### src/rtl/rv32i_pkg.sv
// Shared RV32I definitions for the memory stage: funct3 access codes and LSU FSM states.
package rv32i_pkg;

  localparam logic [2:0] F3_B  = 3'b000;
  localparam logic [2:0] F3_H  = 3'b001;
  localparam logic [2:0] F3_W  = 3'b010;
  localparam logic [2:0] F3_BU = 3'b100;
  localparam logic [2:0] F3_HU = 3'b101;

  typedef enum logic [1:0] {StIdle, StReq, StWait, StDone} lsu_state_e;

  // Reserved funct3 codes (011/110/111) report as misaligned so they never reach the bus.
  function automatic logic is_aligned(input logic [2:0] funct3, input logic [1:0] off);
    logic ok;
    case (funct3)
      F3_B, F3_BU: ok = 1'b1;
      F3_H, F3_HU: ok = ~off[0];
      F3_W:        ok = (off == 2'b00);
      default:     ok = 1'b0;
    endcase
    return ok;
  endfunction

endpackage

### src/rtl/lsu_align.sv
// Store strobe/lane-replication generator and load byte/half extractor with sign/zero extension.
module lsu_align
  import rv32i_pkg::*;
(
  input  logic [2:0]  st_funct3,
  input  logic [1:0]  st_off,
  input  logic [31:0] st_data,
  input  logic [2:0]  ld_funct3,
  input  logic [1:0]  ld_off,
  input  logic [31:0] ld_word,
  output logic [3:0]  st_strb,
  output logic [31:0] st_wdata,
  output logic [31:0] ld_data
);

  logic [31:0] shifted;

  assign shifted = ld_word >> {ld_off, 3'b000};

  always_comb begin
    st_strb  = 4'b1111;
    st_wdata = st_data;
    case (st_funct3[1:0])
      2'b00: begin
        st_strb  = 4'b0001 << st_off;
        st_wdata = {4{st_data[7:0]}};
      end
      2'b01: begin
        st_strb  = 4'b0011 << st_off;
        st_wdata = {2{st_data[15:0]}};
      end
      default: ;
    endcase
  end

  always_comb begin
    ld_data = ld_word;
    case (ld_funct3)
      F3_B:    ld_data = {{24{shifted[7]}}, shifted[7:0]};
      F3_BU:   ld_data = {24'h000000, shifted[7:0]};
      F3_H:    ld_data = {{16{shifted[15]}}, shifted[15:0]};
      F3_HU:   ld_data = {16'h0000, shifted[15:0]};
      default: ld_data = ld_word;
    endcase
  end

endmodule

### src/rtl/mem_stage_lsu.sv
// MEM-stage load/store unit: one valid/ready request plus one response per access, stalling
// the pipeline until the access completes.
module mem_stage_lsu
  import rv32i_pkg::*;
#(
  parameter int unsigned TIMEOUT_CYCLES = 0,
  parameter int unsigned CNT_W          = 8
) (
  input  logic        clk,
  input  logic        rst,
  input  logic        MemReqM,
  input  logic        MemWriteM,
  input  logic [2:0]  Funct3M,
  input  logic [31:0] AddrM,
  input  logic [31:0] WriteDataM,
  output logic        bus_req_valid,
  input  logic        bus_req_ready,
  output logic [31:0] bus_addr,
  output logic        bus_we,
  output logic [3:0]  bus_wstrb,
  output logic [31:0] bus_wdata,
  input  logic        bus_rsp_valid,
  input  logic [31:0] bus_rdata,
  input  logic        bus_err,
  output logic [31:0] ReadDataM,
  output logic        StallM,
  output logic        MisalignM,
  output logic        FaultM
);

  lsu_state_e state_q, state_d;

  logic [31:0]      addr_q, wdata_q, rdata_q;
  logic [3:0]       wstrb_q;
  logic             we_q;
  logic [2:0]       funct3_q;
  logic [1:0]       off_q;
  logic [CNT_W-1:0] cnt_q;
  logic             misalign_q, fault_q;

  logic        aligned, timeout;
  logic [3:0]  st_strb;
  logic [31:0] st_wdata, ld_data;

  assign aligned = is_aligned(Funct3M, AddrM[1:0]);
  assign timeout = (TIMEOUT_CYCLES != 0) && (cnt_q == CNT_W'(TIMEOUT_CYCLES - 1));

  lsu_align u_align (
    .st_funct3 (Funct3M),
    .st_off    (AddrM[1:0]),
    .st_data   (WriteDataM),
    .ld_funct3 (funct3_q),
    .ld_off    (off_q),
    .ld_word   (bus_rdata),
    .st_strb   (st_strb),
    .st_wdata  (st_wdata),
    .ld_data   (ld_data)
  );

  always_comb begin
    state_d = state_q;
    unique case (state_q)
      StIdle:  if (MemReqM && aligned) state_d = StReq;
      StReq:   if (bus_req_ready) state_d = StWait;
      StWait:  if (bus_rsp_valid || timeout) state_d = StDone;
      StDone:  state_d = StIdle;
      default: state_d = StIdle;
    endcase
  end

  always_ff @(posedge clk or negedge rst) begin
    if (!rst) begin
      state_q    <= StIdle;
      addr_q     <= '0;
      wdata_q    <= '0;
      wstrb_q    <= '0;
      we_q       <= 1'b0;
      funct3_q   <= '0;
      off_q      <= '0;
      cnt_q      <= '0;
      rdata_q    <= '0;
      misalign_q <= 1'b0;
      fault_q    <= 1'b0;
    end else begin
      state_q    <= state_d;
      misalign_q <= (state_q == StIdle) && MemReqM && !aligned;
      // A response arriving with timeout expiry takes priority over the timeout.
      fault_q    <= (state_q == StWait) && (bus_rsp_valid ? bus_err : timeout);
      if (state_q == StIdle && MemReqM && aligned) begin
        addr_q   <= {AddrM[31:2], 2'b00};
        we_q     <= MemWriteM;
        wstrb_q  <= MemWriteM ? st_strb : 4'b0000;
        wdata_q  <= st_wdata;
        funct3_q <= Funct3M;
        off_q    <= AddrM[1:0];
      end
      if (state_q == StReq && bus_req_ready) begin
        cnt_q <= '0;
      end else if (state_q == StWait) begin
        cnt_q <= cnt_q + CNT_W'(1);
      end
      if (state_q == StWait) begin
        if (bus_rsp_valid) begin
          rdata_q <= (we_q || bus_err) ? 32'h0 : ld_data;
        end else if (timeout) begin
          rdata_q <= 32'h0;
        end
      end
    end
  end

  assign bus_req_valid = (state_q == StReq);
  assign bus_addr      = addr_q;
  assign bus_we        = we_q;
  assign bus_wstrb     = wstrb_q;
  assign bus_wdata     = wdata_q;
  assign ReadDataM     = rdata_q;
  assign MisalignM     = misalign_q;
  assign FaultM        = fault_q;
  assign StallM        = MemReqM && aligned && (state_q != StDone);

endmodule

### config.mk
export PLATFORM = ihp-sg13g2
export DESIGN_NAME = mem_stage_lsu
export DESIGN_NICKNAME = d
export VERILOG_FILES = /design/src/rtl/rv32i_pkg.sv /design/src/rtl/lsu_align.sv /design/src/rtl/mem_stage_lsu.sv
export SDC_FILE = /design/constraint.sdc
export NUM_CORES = 1
export LEC_CHECK = 0
export ABC_AREA = 1
export BUFFER_PORTS_ARGS = -buffer_cell sg13g2_buf_4
export CAP_MARGIN = 10
export CORE_MARGIN = 20
export CORE_UTILIZATION = 51
export CTS_BUF_LIST = sg13g2_buf_8
export CTS_CLUSTER_SIZE = 4
export DETAILED_ROUTE_END_ITERATION = 16
export PLACE_DENSITY = 0.8
export SYNTH_ARGS = -nofsm -noshare
export SYNTH_HDL_FRONTEND = slang
export SYNTH_HIERARCHICAL = 1
export SYNTH_SLANG_ARGS = --single-unit
### constraint.sdc
create_clock -name clk -period 1.3 [get_ports clk]
set_input_delay 0.325 -clock clk [delete_from_list [all_inputs] [get_ports clk]]
set_output_delay 0.325 -clock clk [all_outputs]
set_load 0.02 [all_outputs]
* After elaboration in Yosys (flattened, before gate mapping) *
Index checks and enable logic that the tools add are counted.

storage, ports and cells
  input bits = 106
  output and inout bits = 105
  flip-flop bits (word level) = 108

operators by class
  shift operators = 3
  bitwise gates (word level) = 1
  eq/ne operators = 15
  reduce and logical (&&, ||, !) cells = 17
  multiplexer cells = 12

operators with widths
  kind                   count
  $pmux W32 S4           1
  $mux W32               2
  $pmux W32 S2           1
  $shr A32 B5 Y16        1
  $eq A3 B3 Y1 const B   4
  $pmux W2 S4            1
  $pmux W4 S2            1
  $eq A3 B1 Y1 const B   2
  $logic_and A1 B1 Y1    6
  $logic_not A2 Y1       3
  $logic_not A3 Y1       2
  $mux W2                3
  $eq A2 B1 Y1 const B   2
  $eq A2 B2 Y1 const B   2
  $mux W4                1
  $ne A2 B1 Y1 const B   2
  $ne A2 B2 Y1 const B   2
  $reduce_or A2 Y1       2
  $shl A1 B2 Y4 const A  1
  $shl A2 B2 Y4 const A  1
  $eq A3 B2 Y1 const B   1
  $pmux W1 S3            1
  $reduce_and A3 Y1      1
  $reduce_and A2 Y1      1
  4 further kinds        4

* Longest topological paths before layout *
Gate-level depths: netlist of the first run.

  word-level depth = 6
  gate-level depth with buffers = 11
  depth with buffers taken out = 9

* Hierarchy *
Netlist of the first run, hierarchy kept.

by module, submodules not included
  module         cells each  area an instance (um2)  times used
  mem_stage_lsu  488         8464.2                  1
  lsu_align      244         2204.2                  1

* Worst setup path before layout of the first run *
No wires, ideal clock.

  path type = input to output
  start = in Funct3M[2]
  end = out StallM
  data required time = 975 ps
  data arrival time = 840 ps
  stages on the path = 6
  setup slack = 135 ps
  cells stage by stage = nor2_2 > nand2_1 > nand2_2 > buf_1 > nand2_1 > a21oi_1

between the ends
  longest elaborated chain between the ends = 5

RTL lines
  item                                  RTL line              RTL
  from (decl)                           mem_stage_lsu.sv:13   input logic [2:0] Funct3M,
  $eq A3 B1 Y1 (tied with other cells)  rv32i_pkg.sv:15       case (funct3)
  $reduce_or A2 Y1                      rv32i_pkg.sv:15
  $pmux W1 S3 (*)                       rv32i_pkg.sv:15
  $logic_and A1 B1 Y1 (*) (2 in a row)  mem_stage_lsu.sv:120  assign StallM = MemReqM && aligned && (state_q != StDone);
  to (decl)                             mem_stage_lsu.sv:26   output logic StallM,

Every way passes the cells marked *; elsewhere a longest branch is shown, timed or not.

* Worst setup path in the final report of the first run *
  start = in AddrM[0]
  end = out StallM

between the ends
  longest elaborated chain between the ends = 4

RTL lines
  item                                            RTL line                          RTL
  from (decl)                                     mem_stage_lsu.sv:14               input logic [31:0] AddrM,
  $logic_not A2 Y1 or $not A1 Y1 (tied branches)  rv32i_pkg.sv:18, rv32i_pkg.sv:17
  $pmux W1 S3 (*)                                 rv32i_pkg.sv:15
  $logic_and A1 B1 Y1 (*) (2 in a row)            mem_stage_lsu.sv:120

Marks and branches as above.

==> results of run 1 <==
flip-flops by register name (all words and copies together), names as in the netlist:
register,cells
ReadDataM,32
bus_wdata,32
bus_addr,30
bus_wstrb,4
funct3_q,3
off_q,2
state_q,2
FaultM,1
MisalignM,1
bus_we,1
cell families after synthesis:
kind of cell	after synthesis	synth area share, %
AOI/OAI and AO/OA	77	6.698
muxes	9	1.531
buffers and inverters	124	10.68
DFF	108	49.59
and+or+nand+nor	413	31.43
other	1	0.06803
cell type report:
cell class,instances,area share [%]
flip-flops and latches,108,37.05
multi-input cells,499,29.63
repair buffers,322,27.81
clock buffers,17,2.808
inverters,62,2.440
clock inverters,4,0.1525
tie cells,2,0.1017
per-stage QoR:
| stage | util [%] | cells | hold WS, ns | worst slack [ns] |
|---|---|---|---|---|
| 2_1_floorplan | - | 733 | 0.2676 | 0.1350 |
| 3_3_place_gp | 68.77 | 992 | 0.2784 | 0.05181 |
| 3_5_place_dp | 68.80 | 993 | 0.2808 | 0.002593 |
| 4_1_cts | 70.90 | 1014 | 0.2429 | 0.07674 |
| 5_1_grt | 70.90 | 1014 | 0.2242 | 0.001429 |
| 6_report | 70.90 | 1014 | 0.2540 | 0.09493 |
power by group through the flow:
stage | combinational, mW | sequential [mW] | clock [mW]
2_1_floorplan | 2.25 | 7.71 | 0
4_1_cts | 5.41 | 7.15 | 1.77
6_report | 5.36 | 7.13 | 1.74
3_3_place_gp | 5.26 | 7.14 | 0
3_5_place_dp | 5.40 | 7.18 | 0
5_1_grt | 5.84 | 7.24 | 1.88
Yosys cell counts (all sizes together), types with 8 or more instances:
cell | count | share of area (%)
nand2 | 211 | 14
nand3 | 142 | 12
dfrbpq | 108 | 50
buf | 62 | 7.4
inv | 62 | 3.3
o21ai | 56 | 4.8
nor2 | 30 | 2.2
nand2b | 17 | 1.4
a21oi | 12 | 1.0
a22oi | 9 | 0.92
mux2 | 9 | 1.5
nor3 | 8 | 0.75
metal layers:
layer | track usage (%) | vias to the layer above | routed length, µm
Metal4 | 0 | 0 | 708
Metal2 | 26.36 | 2696 | 13920
Metal5 | 0 | - | 0
Metal3 | 16.98 | 162 | 12370
Metal1 | - | 3008 | -
worst paths after layout:
kind                               from       endpoint  slack (ns)  cells past startpoint
setup / recovery               AddrM[0]         StallM        0.09                      7
setup reg to reg               off_q[0]   ReadDataM[6]        0.11                      8
hold reg to reg            bus_wstrb[3]   bus_wstrb[3]        0.29                      2
min in group asynchronous           rst   bus_addr[27]        0.42                      2
max in group asynchronous           rst  ReadDataM[19]        0.58                      3
hold / removal                  bus_err         FaultM        0.25                      2
critical path, cell delays in order:
cell and delay (ns):
buf_4 0.07, nand2_1 0.04, nand2b_1 0.07, nand2_2 0.07
nand2_1 0.06, a21oi_1 0.11, buf_4 0.13
==> metrics, run 1 <==
fmax 0.8298 GHz; total grt overflow 0; RePlAce Congestion 0.5957; commonest non-fill, non-tap cells in the layout buf_4 (210), nand2_1 (208), nand3_1 (142); setup TNS 0 ns; DRC viols 0; Net Sw Frac 30.13%; Cell Area, Synth 10670 µm²; Yosys cell types 23; Flop pwr share about half; gr usage total roughly a tenth; Post-DP HPWL 23.08 mm; # hold bufs at CTS 0; row cnt 37; Clock Path Buffers 2; Net Switching 4.290 mW; Avg Cell Area, Syn 14.57 µm²; crit start category primary input; initial antenna violation count 0; pwr dens 996.9 nW/µm²; Die W 184.6 µm; combined area of the multi-input logic cells 4231 µm²; RSZ-0062 raised after global routing false; Setup Crit Path Kind in2out; die area 34090 µm²; post-CTS setup buffers 0; Min-Delay Path Class in2reg; CTS buffer count 17; maximum number of pins on one net before global-route repair 17; total power 14.24 mW; DR vias 5866; placed cell area 13860 µm²; Seq cells post-synth 108; failing checks max-fanout violations; Worst-Margin Slew 0.2226 ns; FILL cells 957; max-fanout violation count 1; slew margin rel. 91.12%; Tapcells 0; Post-synth top flop dfrbpq_1; Internal Power 9.945 mW; outcome complete, but fails checks; Final Critical Period 1.205 ns; vias in the first global route 5933; synthesized instance count approximately 730; leading cell type in the layout, fill and taps excluded buf_4; fraction of layout cells with a size suffix above 1 about a quarter; clock share of power about an eighth; Pre-antenna DRT Iters 4; Worst Skew 0.01265 ns; Reg area 5291 µm²; clock latency on the worst-skew pair 0.23 ns; Comb pwr share 37.6%; initial drt markers 412; routed len/inst 26.63 µm; routed vias/inst 5.785; Antenna Violating Nets Remaining 0; Seq/Total Area, Yosys 49.59%; ANT cells 0; endpoints failing hold 0; Core Box Area 20140 µm²; CP Data Required Time 0.98 ns; die height 184.6 µm; Peak VDD IR 0.01314 V; Ports 211; Worst-path clk slew approximately 0.030 ns; Total Nets Final 1118; LEAKAGE 480.6 nW; # clock sinks 108; routed wire length 27.01 mm; IO buf count 208; # resized after CTS 0; MaxCap Viol Count 0; Setup-failing EPs final 0; Data arrival, critical path 0.88 ns; Clock Tree Root buf_8; Ys Warns 4; CTS tree built; first-pass GRT wire length 41.04 mm; Initial Util a little over half; fin area 14280 µm²; CP endpoint kind primary output; Worst Path Max Fanout 6; Pins Over Slew Limit 0; Tcrit/Tclk final 92.70%; area delta synth->final 33.84%; htree depth 4
Power figures use the tool's default switching activity.
==> run 2, diff against run 1 <==
--- a/config.mk
+++ b/config.mk
@@ -5,7 +5,6 @@
 export SDC_FILE = /design/constraint.sdc
 export NUM_CORES = 1
 export LEC_CHECK = 0
-export ABC_AREA = 1
 export BUFFER_PORTS_ARGS = -buffer_cell sg13g2_buf_4
 export CAP_MARGIN = 10
 export CORE_MARGIN = 20
@@ -13,7 +12,9 @@
 export CTS_BUF_LIST = sg13g2_buf_8
 export CTS_CLUSTER_SIZE = 4
 export DETAILED_ROUTE_END_ITERATION = 16
-export PLACE_DENSITY = 0.8
+export PLACE_DENSITY = 0.81
+export SKIP_LAST_GASP = 1
+export SLEW_MARGIN = 20
 export SYNTH_ARGS = -nofsm -noshare
 export SYNTH_HDL_FRONTEND = slang
 export SYNTH_HIERARCHICAL = 1
==> run 2 against run 1 <==
Compared with the run above:
- the flow still finishes with violations (max-fanout violations)
- design area down 4.9%
- critical path type is now reg2reg
- global-route usage decreased by 1.1 points
- synthesized cell count down 30%
- highest routed layer unchanged
- sequential cell count did not move
==> metrics, run 2 <==
LEAKAGE 472.0 nW (-1.8%); routed wl Metal3 11.59 mm (-6.3%); combined area of the multi-input logic cells 4039 µm² (-4.5%); Worst Path Max Fanout 7 (+1); endpoints failing hold 0 (unchanged); Data arrival, critical path 1.34 ns (+0.46 ns); Min-Delay Path Class in2reg; MaxCap Viol Count 0 (unchanged); Post-Place Setup Slack 0.005999 ns (+0.003406 ns); routed vias/inst 5.757 (-0.48%); routed wire length 23.28 mm (-14%); CTS tree built; Ys Warns 4 (unchanged); total grt overflow 0 (unchanged); Net Sw Frac 28.33% (-1.8 points); Final Critical Period 1.240 ns (+0.03512 ns); IO buf count 208 (unchanged); Synth top area share 52.10% (+2.5 points); DRC viols 0 (unchanged); leading cell type in the layout, fill and taps excluded buf_4; Avg Cell Area, Syn 19.80 µm² (+36%); routed len/inst 29.92 µm (+12%); Core Box Area 19140 µm² (-5.0%); Internal Power 10.54 mW (+6.0%); CP Buf/Inv Count 2 (unchanged); top cells by area, synth dfrbpq_1 (52%), mux2_1 (16%), nand2_1 (6.7%); Seq/Total Area, Yosys 52.10% (+2.5 points); post-route setup slack 0.05981 ns (-0.03512 ns); max-fanout violation count 1 (unchanged); maximum number of pins on one net before global-route repair 17 (unchanged); CTS buffer count 17 (unchanged); fraction of layout cells with a size suffix above 1 35.48% (+8.9 points); Die W 181.1 µm (-1.9%); vias in the first global route 4880 (-18%); most used routing layer Metal2; top cell family by delay on the critical path compound AO/OA/AOI/OAI gates; RSZ-0062 raised after global routing true; Post-DP HPWL 19.96 mm (-14%); htree depth 4 (unchanged); clock latency on the worst-skew pair 0.23 ns (about the same); # clock sinks 108 (unchanged); Peak VDD IR 0.01135 V (-14%); Reg area 5291 µm² (unchanged); Post-synth top flop dfrbpq_1; CP Data Required Time 1.40 ns (+0.42 ns); Worst Skew 0.004383 ns (-0.008271 ns); first-pass GRT wire length 35.06 mm (-15%); leading area contributor after synthesis dfrbpq_1; Total Nets Final 882 (-21%); commonest non-fill, non-tap cells in the layout buf_4 (216), dfrbpq_1 (108), nand2_1 (93); area delta synth->final 33.71% (about the same); Core Util, Final 70.95% (about the same); Pre-antenna DRT Iters 4 (unchanged); Metal4 routed WL 480 µm (-32%); most common cell in the netlist dfrbpq_1; Clock Tree Root buf_8; initial antenna violation count 0 (unchanged); fmax 0.8063 GHz (-2.8%); Seq cells post-synth 108 (unchanged); CP max stage delay 0.27 ns (+0.14 ns); Antenna Violating Nets Remaining 0 (unchanged); Net Switching 4.165 mW (-2.9%); slowest CP cell dfrbpq_1; Tapcells 0 (unchanged); ANT cells 0 (unchanged); placed cells 757 (-24%); WL Metal2 11.20 mm (-20%); RePlAce Congestion 0.6226 (+4.5%); Cell Area, Synth 10160 µm² (-4.8%); gr usage total 9.449% (-1.1 points); initial drt markers 290 (-30%); outcome complete, but fails checks; Metal3 Usage GRT 16.57% (-0.42 points); die height 181.1 µm (-1.9%); DR vias 4479 (-24%); crit start category register; grt Metal2 use 21.72% (-4.6 points); fin area 13580 µm² (-4.9%); Critical Path, Cell by Cell mux2_2 -> a221oi_1 -> buf_8 -> buf_4 -> a21oi_2 -> nand2_1 -> o21ai_1; Initial Util 53.06% (+0.089 points); Synth top cells by count dfrbpq_1 (108), nand2_1 (94), mux2_1 (89); synthesized instance count 513 (-30%); post-CTS setup buffers 0 (unchanged); Setup Crit Path Kind reg2reg; Worst-Margin Slew 0.2501 ns (+0.02752 ns); Comb pwr share 38.9% (+1.3 points); total power 14.70 mW (+3.3%); Flop pwr share 49.2% (-0.9 points); Yosys cell types 31 (+35%); CP endpoint kind register; Min Hold Slack 0.2613 ns (+0.007301 ns); row cnt 36 (-2.7%); Non-Filler Instances 778 (-23%); Setup-failing EPs final 0 (unchanged); FILL cells 839 (-12%); slew margin rel. 90.02% (-1.1 points); Ports 211 (unchanged); Tcrit/Tclk final 95.40% (+2.7 points); pwr dens 1083 nW/µm² (+8.6%); die area 32800 µm² (-3.8%); Pins Over Slew Limit 0 (unchanged); Worst-path clk slew 0.03 ns (about the same); placed cell area 13150 µm² (-5.1%); Clock Path Buffers 2 (unchanged); setup TNS 0 ns (unchanged); clock share of power 11.9% (-0.4 points); Metal4 usage 0% (unchanged); failing checks max-fanout violations
-- run 2: cell count changes after synthesis, moves of 8 or more --
cell	change
mux2_1	+80
nor2_1	-21
nand2_1	-114
mux2_2	+9
buf_4	-21
a21oi_2	+10
buf_8	-8
nand3_1	-139
nor2b_1	+14
a22oi_1	+15
inv_1	-48
buf_16	+10
-- run 2: cell type report --
class	count	area share [%]
timing repair buffer	288	27.59
sequential	108	38.96
clock buffer	17	2.953
multi-input combinational	347	29.74
inverter	12	0.4810
tie	2	0.1069
clock inverter	4	0.1603
-- run 2: cell families (layout without fill, tap and decap cells) --
logic type      after synthesis  count (layout)  synth area share (%)
xor+xnor                      1               1                0.1429
buf+inv                      57             321                 8.094
mux                          98              98                 17.67
other cells                   1               2               0.07147
simple gates                146             146                 11.67
flops                       108             108                 52.10
compound gates              102             102                 10.25
-- run 2: metal layers --
| layer | part of all wire, % | up-vias |
|---|---|---|
| Metal4 | 2.1 | 0 |
| Metal3 | 50 | 81 |
| Metal2 | 48 | 2039 |
| Metal5 | 0 | - |
| Metal1 | - | 2359 |
-- run 2: worst reg2reg max path: cells and delay by family (launching register included) --
family	cells	stage delay (ns)
AO/OA/AOI/OAI	3	0.31
flip-flops	1	0.27
multiplexers	1	0.25
buffers and inverters	2	0.25
AND/OR/NAND/NOR	1	0.05
-- run 2: final timing paths --
path | from | endpoint | slack (ns) | depth (start not counted)
worst min register to register | ReadDataM[12] | ReadDataM[12] | 0.29 | 2
worst max-delay path | off_q[1] | ReadDataM[19] | 0.06 | 7
min in group asynchronous | rst | bus_addr[17] | 0.31 | 1
max in group asynchronous | rst | bus_addr[26] | 0.56 | 3
worst max register to register | off_q[1] | ReadDataM[19] | 0.06 | 7
worst min-delay path | bus_rsp_valid | FaultM | 0.26 | 2
-- run 2: what timing repair did --
action,4_1_cts,5_1_grt
hold buffers,0,0
resized for setup,0,3
endpoints found under the setup margin,0,9
-- run 2: power by group through the flow --
stage / clock network (mW) / logic (mW) / registers [mW]
2_1_floorplan: 0 / 2.61 / 7.85
3_3_place_gp: 0 / 5.63 / 7.27
3_5_place_dp: 0 / 5.75 / 7.29
4_1_cts: 1.78 / 5.75 / 7.27
5_1_grt: 1.90 / 6.10 / 7.38
6_report: 1.74 / 5.72 / 7.24
==> run 3, diff against run 2 <==
--- a/config.mk
+++ b/config.mk
@@ -8,11 +8,11 @@
 export BUFFER_PORTS_ARGS = -buffer_cell sg13g2_buf_4
 export CAP_MARGIN = 10
 export CORE_MARGIN = 20
-export CORE_UTILIZATION = 51
+export CORE_UTILIZATION = 48
 export CTS_BUF_LIST = sg13g2_buf_8
 export CTS_CLUSTER_SIZE = 4
 export DETAILED_ROUTE_END_ITERATION = 16
-export PLACE_DENSITY = 0.81
+export PLACE_DENSITY = 0.8
 export SKIP_LAST_GASP = 1
 export SLEW_MARGIN = 20
 export SYNTH_ARGS = -nofsm -noshare
==> constraint.sdc (replaced) <==
create_clock -name clk -period 1.1 [get_ports clk]
set_input_delay 0.275 -clock clk [delete_from_list [all_inputs] [get_ports clk]]
set_output_delay 0.275 -clock clk [all_outputs]
set_load 0.02 [all_outputs]
==> run 3 against run 2 <==
Compared with the run above:
- the flow finishes with violations (max-fanout violations, negative setup slack)
- count of clock-buffer cells in the layout unchanged
- register-to-register slack worse by 0.17 ns
- sequential share of layout area down 1.2 points
- sequential cell count unchanged
- global-route usage up 0.068 points
- total power up 21%
- critical endpoint is now ReadDataM[13]
- highest routed layer is now Metal5
==> metrics, run 3 (synthesis gave the netlist of run 2 again) <==
Initial Util 50.09% (-3.0 points); Pins Over Slew Limit 0 (unchanged); gr usage total 9.518% (+0.068 points); Clock Tree Root buf_8; DRC viols 0 (unchanged); Antenna Violating Nets Remaining 0 (unchanged); crit start category register; Worst-Margin Slew 0.2494 ns (-0.0007746 ns); hold_sp bus_rsp_valid; worst r2r src off_q[1]; r2r endpoint ReadDataM[13]; initial antenna violation count 0 (unchanged); Clock Path Buffers 2 (unchanged); Setup Crit Path Kind reg2reg; vias in the first global route 4985 (+2.2%); Worst Hold Depth 2 (unchanged); row cnt 37 (+2.8%); max-fanout violation count 1 (unchanged); Pre-antenna DRT Iters 5 (+1); Setup-failing EPs final 24 (+24); WL Metal2 11.75 mm (+4.9%); routed wl Metal3 11.86 mm (+2.3%); CP endpoint kind register; RePlAce Congestion 0.6235 (+0.14%); DR vias 4776 (+6.6%); Min-Delay Path Class in2reg; total power 17.79 mW (+21%); Post-DP HPWL 20.63 mm (+3.4%); clock latency on the worst-skew pair 0.23 ns (about the same); die height 185.5 µm (+2.4%); MaxCap Viol Count 0 (unchanged); Worst Skew 0.008173 ns (+0.003790 ns); RSZ-0062 raised after global routing true; CP Data Required Time 1.21 ns (-0.19 ns); routed wire length 24.46 mm (+5.1%); slew margin rel. 90.06% (about the same); commonest non-fill, non-tap cells in the layout buf_4 (216), dfrbpq_1 (104), mux2_1 (89); Peak VDD IR 0.02045 V (+80%); # clock sinks 108 (unchanged); Tcrit/Tclk final 109.8% (+14 points); fraction of layout cells with a size suffix above 1 39.78% (+4.3 points); first-pass GRT wire length 36.30 mm (+3.5%); Reg area 5298 µm² (+0.14%); ANT cells 0 (unchanged); CTS buffer count 17 (unchanged); pwr dens 1267 nW/µm² (+17%); total grt overflow 0 (unchanged); outcome complete, but fails checks; endpoints failing hold 0 (unchanged); setup TNS -1.127 ns (-1.127 ns); combined area of the multi-input logic cells 4144 µm² (+2.6%); routed vias/inst 5.918 (+2.8%); Data arrival, critical path 1.32 ns (-0.02 ns); Critical Path, Cell by Cell mux2_2 -> buf_8 -> a221oi_1 -> buf_2 -> buf_1 -> a22oi_1 -> nand2_1 -> o21ai_1; LEAKAGE 527.7 nW (+12%); Metal4 routed WL 848 µm (+77%); die area 34390 µm² (+4.9%); fin area 14040 µm² (+3.4%); slowest CP cell dfrbpq_2; routed len/inst 30.31 µm (+1.3%); Worst Hold End FaultM; failing checks max-fanout violations, negative setup slack; fmax 0.8282 GHz (+2.7%); IO buf count 208 (unchanged); leading cell type in the layout, fill and taps excluded buf_4; Tapcells 0 (unchanged); Reg2Reg Depth 8 (+1); reg-to-reg slack, setup -0.11 ns (-0.17 ns); initial drt markers 255 (-12%); maximum number of pins on one net before global-route repair 17 (unchanged); FILL cells 877 (+4.5%); htree depth 4 (unchanged); Total Nets Final 901 (+2.2%); Final Critical Period 1.207 ns (-0.03273 ns); Worst-path clk slew 0.03 ns (about the same); Ports 211 (unchanged); Core Util, Final 69.25% (-1.7 points); Core Box Area 20270 µm² (+5.9%); CP max stage delay 0.22 ns (-0.05 ns); placed cell area 13330 µm² (+1.4%); area delta synth->final 38.25%; Worst Path Max Fanout 8 (+1); Die W 185.5 µm (+2.4%); CTS tree built; post-route setup slack -0.1075 ns (-0.1673 ns)
==> run 3: changes by cell type in the layout (fill, tap and decap cells not counted), moves of 3 or more <==
cell      before  now
a21oi_1       13   10
a21oi_2       10   13
buf_2         13   24
buf_8         21   27
dfrbpq_1     108  104
dfrbpq_2       0    4
inv_1         16   26
nand2_1       93   81
nand2_2        1   13
nor3_1         5    0
nor3_2         1    6
==> run 3: worst max path at each step <==
stage	start	endpoint	cells after the start
after floorplan	off_q[1]	ReadDataM[16]	8
after global placement	bus_rdata[15]	ReadDataM[8]	8
after detailed placement	AddrM[0]	bus_wdata[12]	7
after CTS	off_q[1]	ReadDataM[8]	7
after global routing	off_q[1]	ReadDataM[13]	8
final	off_q[1]	ReadDataM[13]	8
==> run 3: worst max-delay path: cells and delay by family (launching register included) <==
| kind | cells | cell delay, ns |
|---|---|---|
| simple gates | 1 | 0.05 |
| buf+inv | 3 | 0.36 |
| flops | 1 | 0.22 |
| mux | 1 | 0.21 |
| compound gates | 3 | 0.25 |
==> run 3: timing repair <==
item / CTS / global route
endpoints found under the hold margin: 0 / 0
setup endpoints to repair: 21 / 34
resized for setup: 16 / 23
pin swaps: 8 / 14
setup buffers: 1 / 5
hold buffers: 0 / 0
==> run 3: cell type report <==
class	count	area share (%)
repair buffers	307	28.78
clock inverters	14	0.5428
flip-flops and latches	108	37.74
multi-input cells	347	29.52
inverters	12	0.4652
clock buffers	17	2.856
tie cells	2	0.1034
==> run 3: metrics by stage <==
| step | hold slack, ns | setup slack [ns] | cells |
|---|---|---|---|
| after floorplan | 0.3193 | 0.005313 | 514 |
| after global placement | 0.2739 | -0.08696 | 771 |
| after detailed placement | 0.2804 | -0.1188 | 771 |
| after CTS | 0.1809 | -0.03653 | 802 |
| after global routing | 0.1676 | -0.1572 | 807 |
| final | 0.1985 | -0.1075 | 807 |
==> run 3: report_power, final <==
part	switching [mW]	internal, mW
Combinational	3.41	3.70
Sequential	0.780	7.78
Clock	0.963	1.17
==> run 3: routing by layer <==
| metal | share of wire, % | GRT usage, % | vias to the layer above |
|---|---|---|---|
| Metal1 | - | - | 2428 |
| Metal2 | 48 | 22.58 | 2190 |
| Metal3 | 48 | 16.17 | 155 |
| Metal4 | 3.5 | 0 | 3 |
| Metal5 | 0.020 | 0 | - |
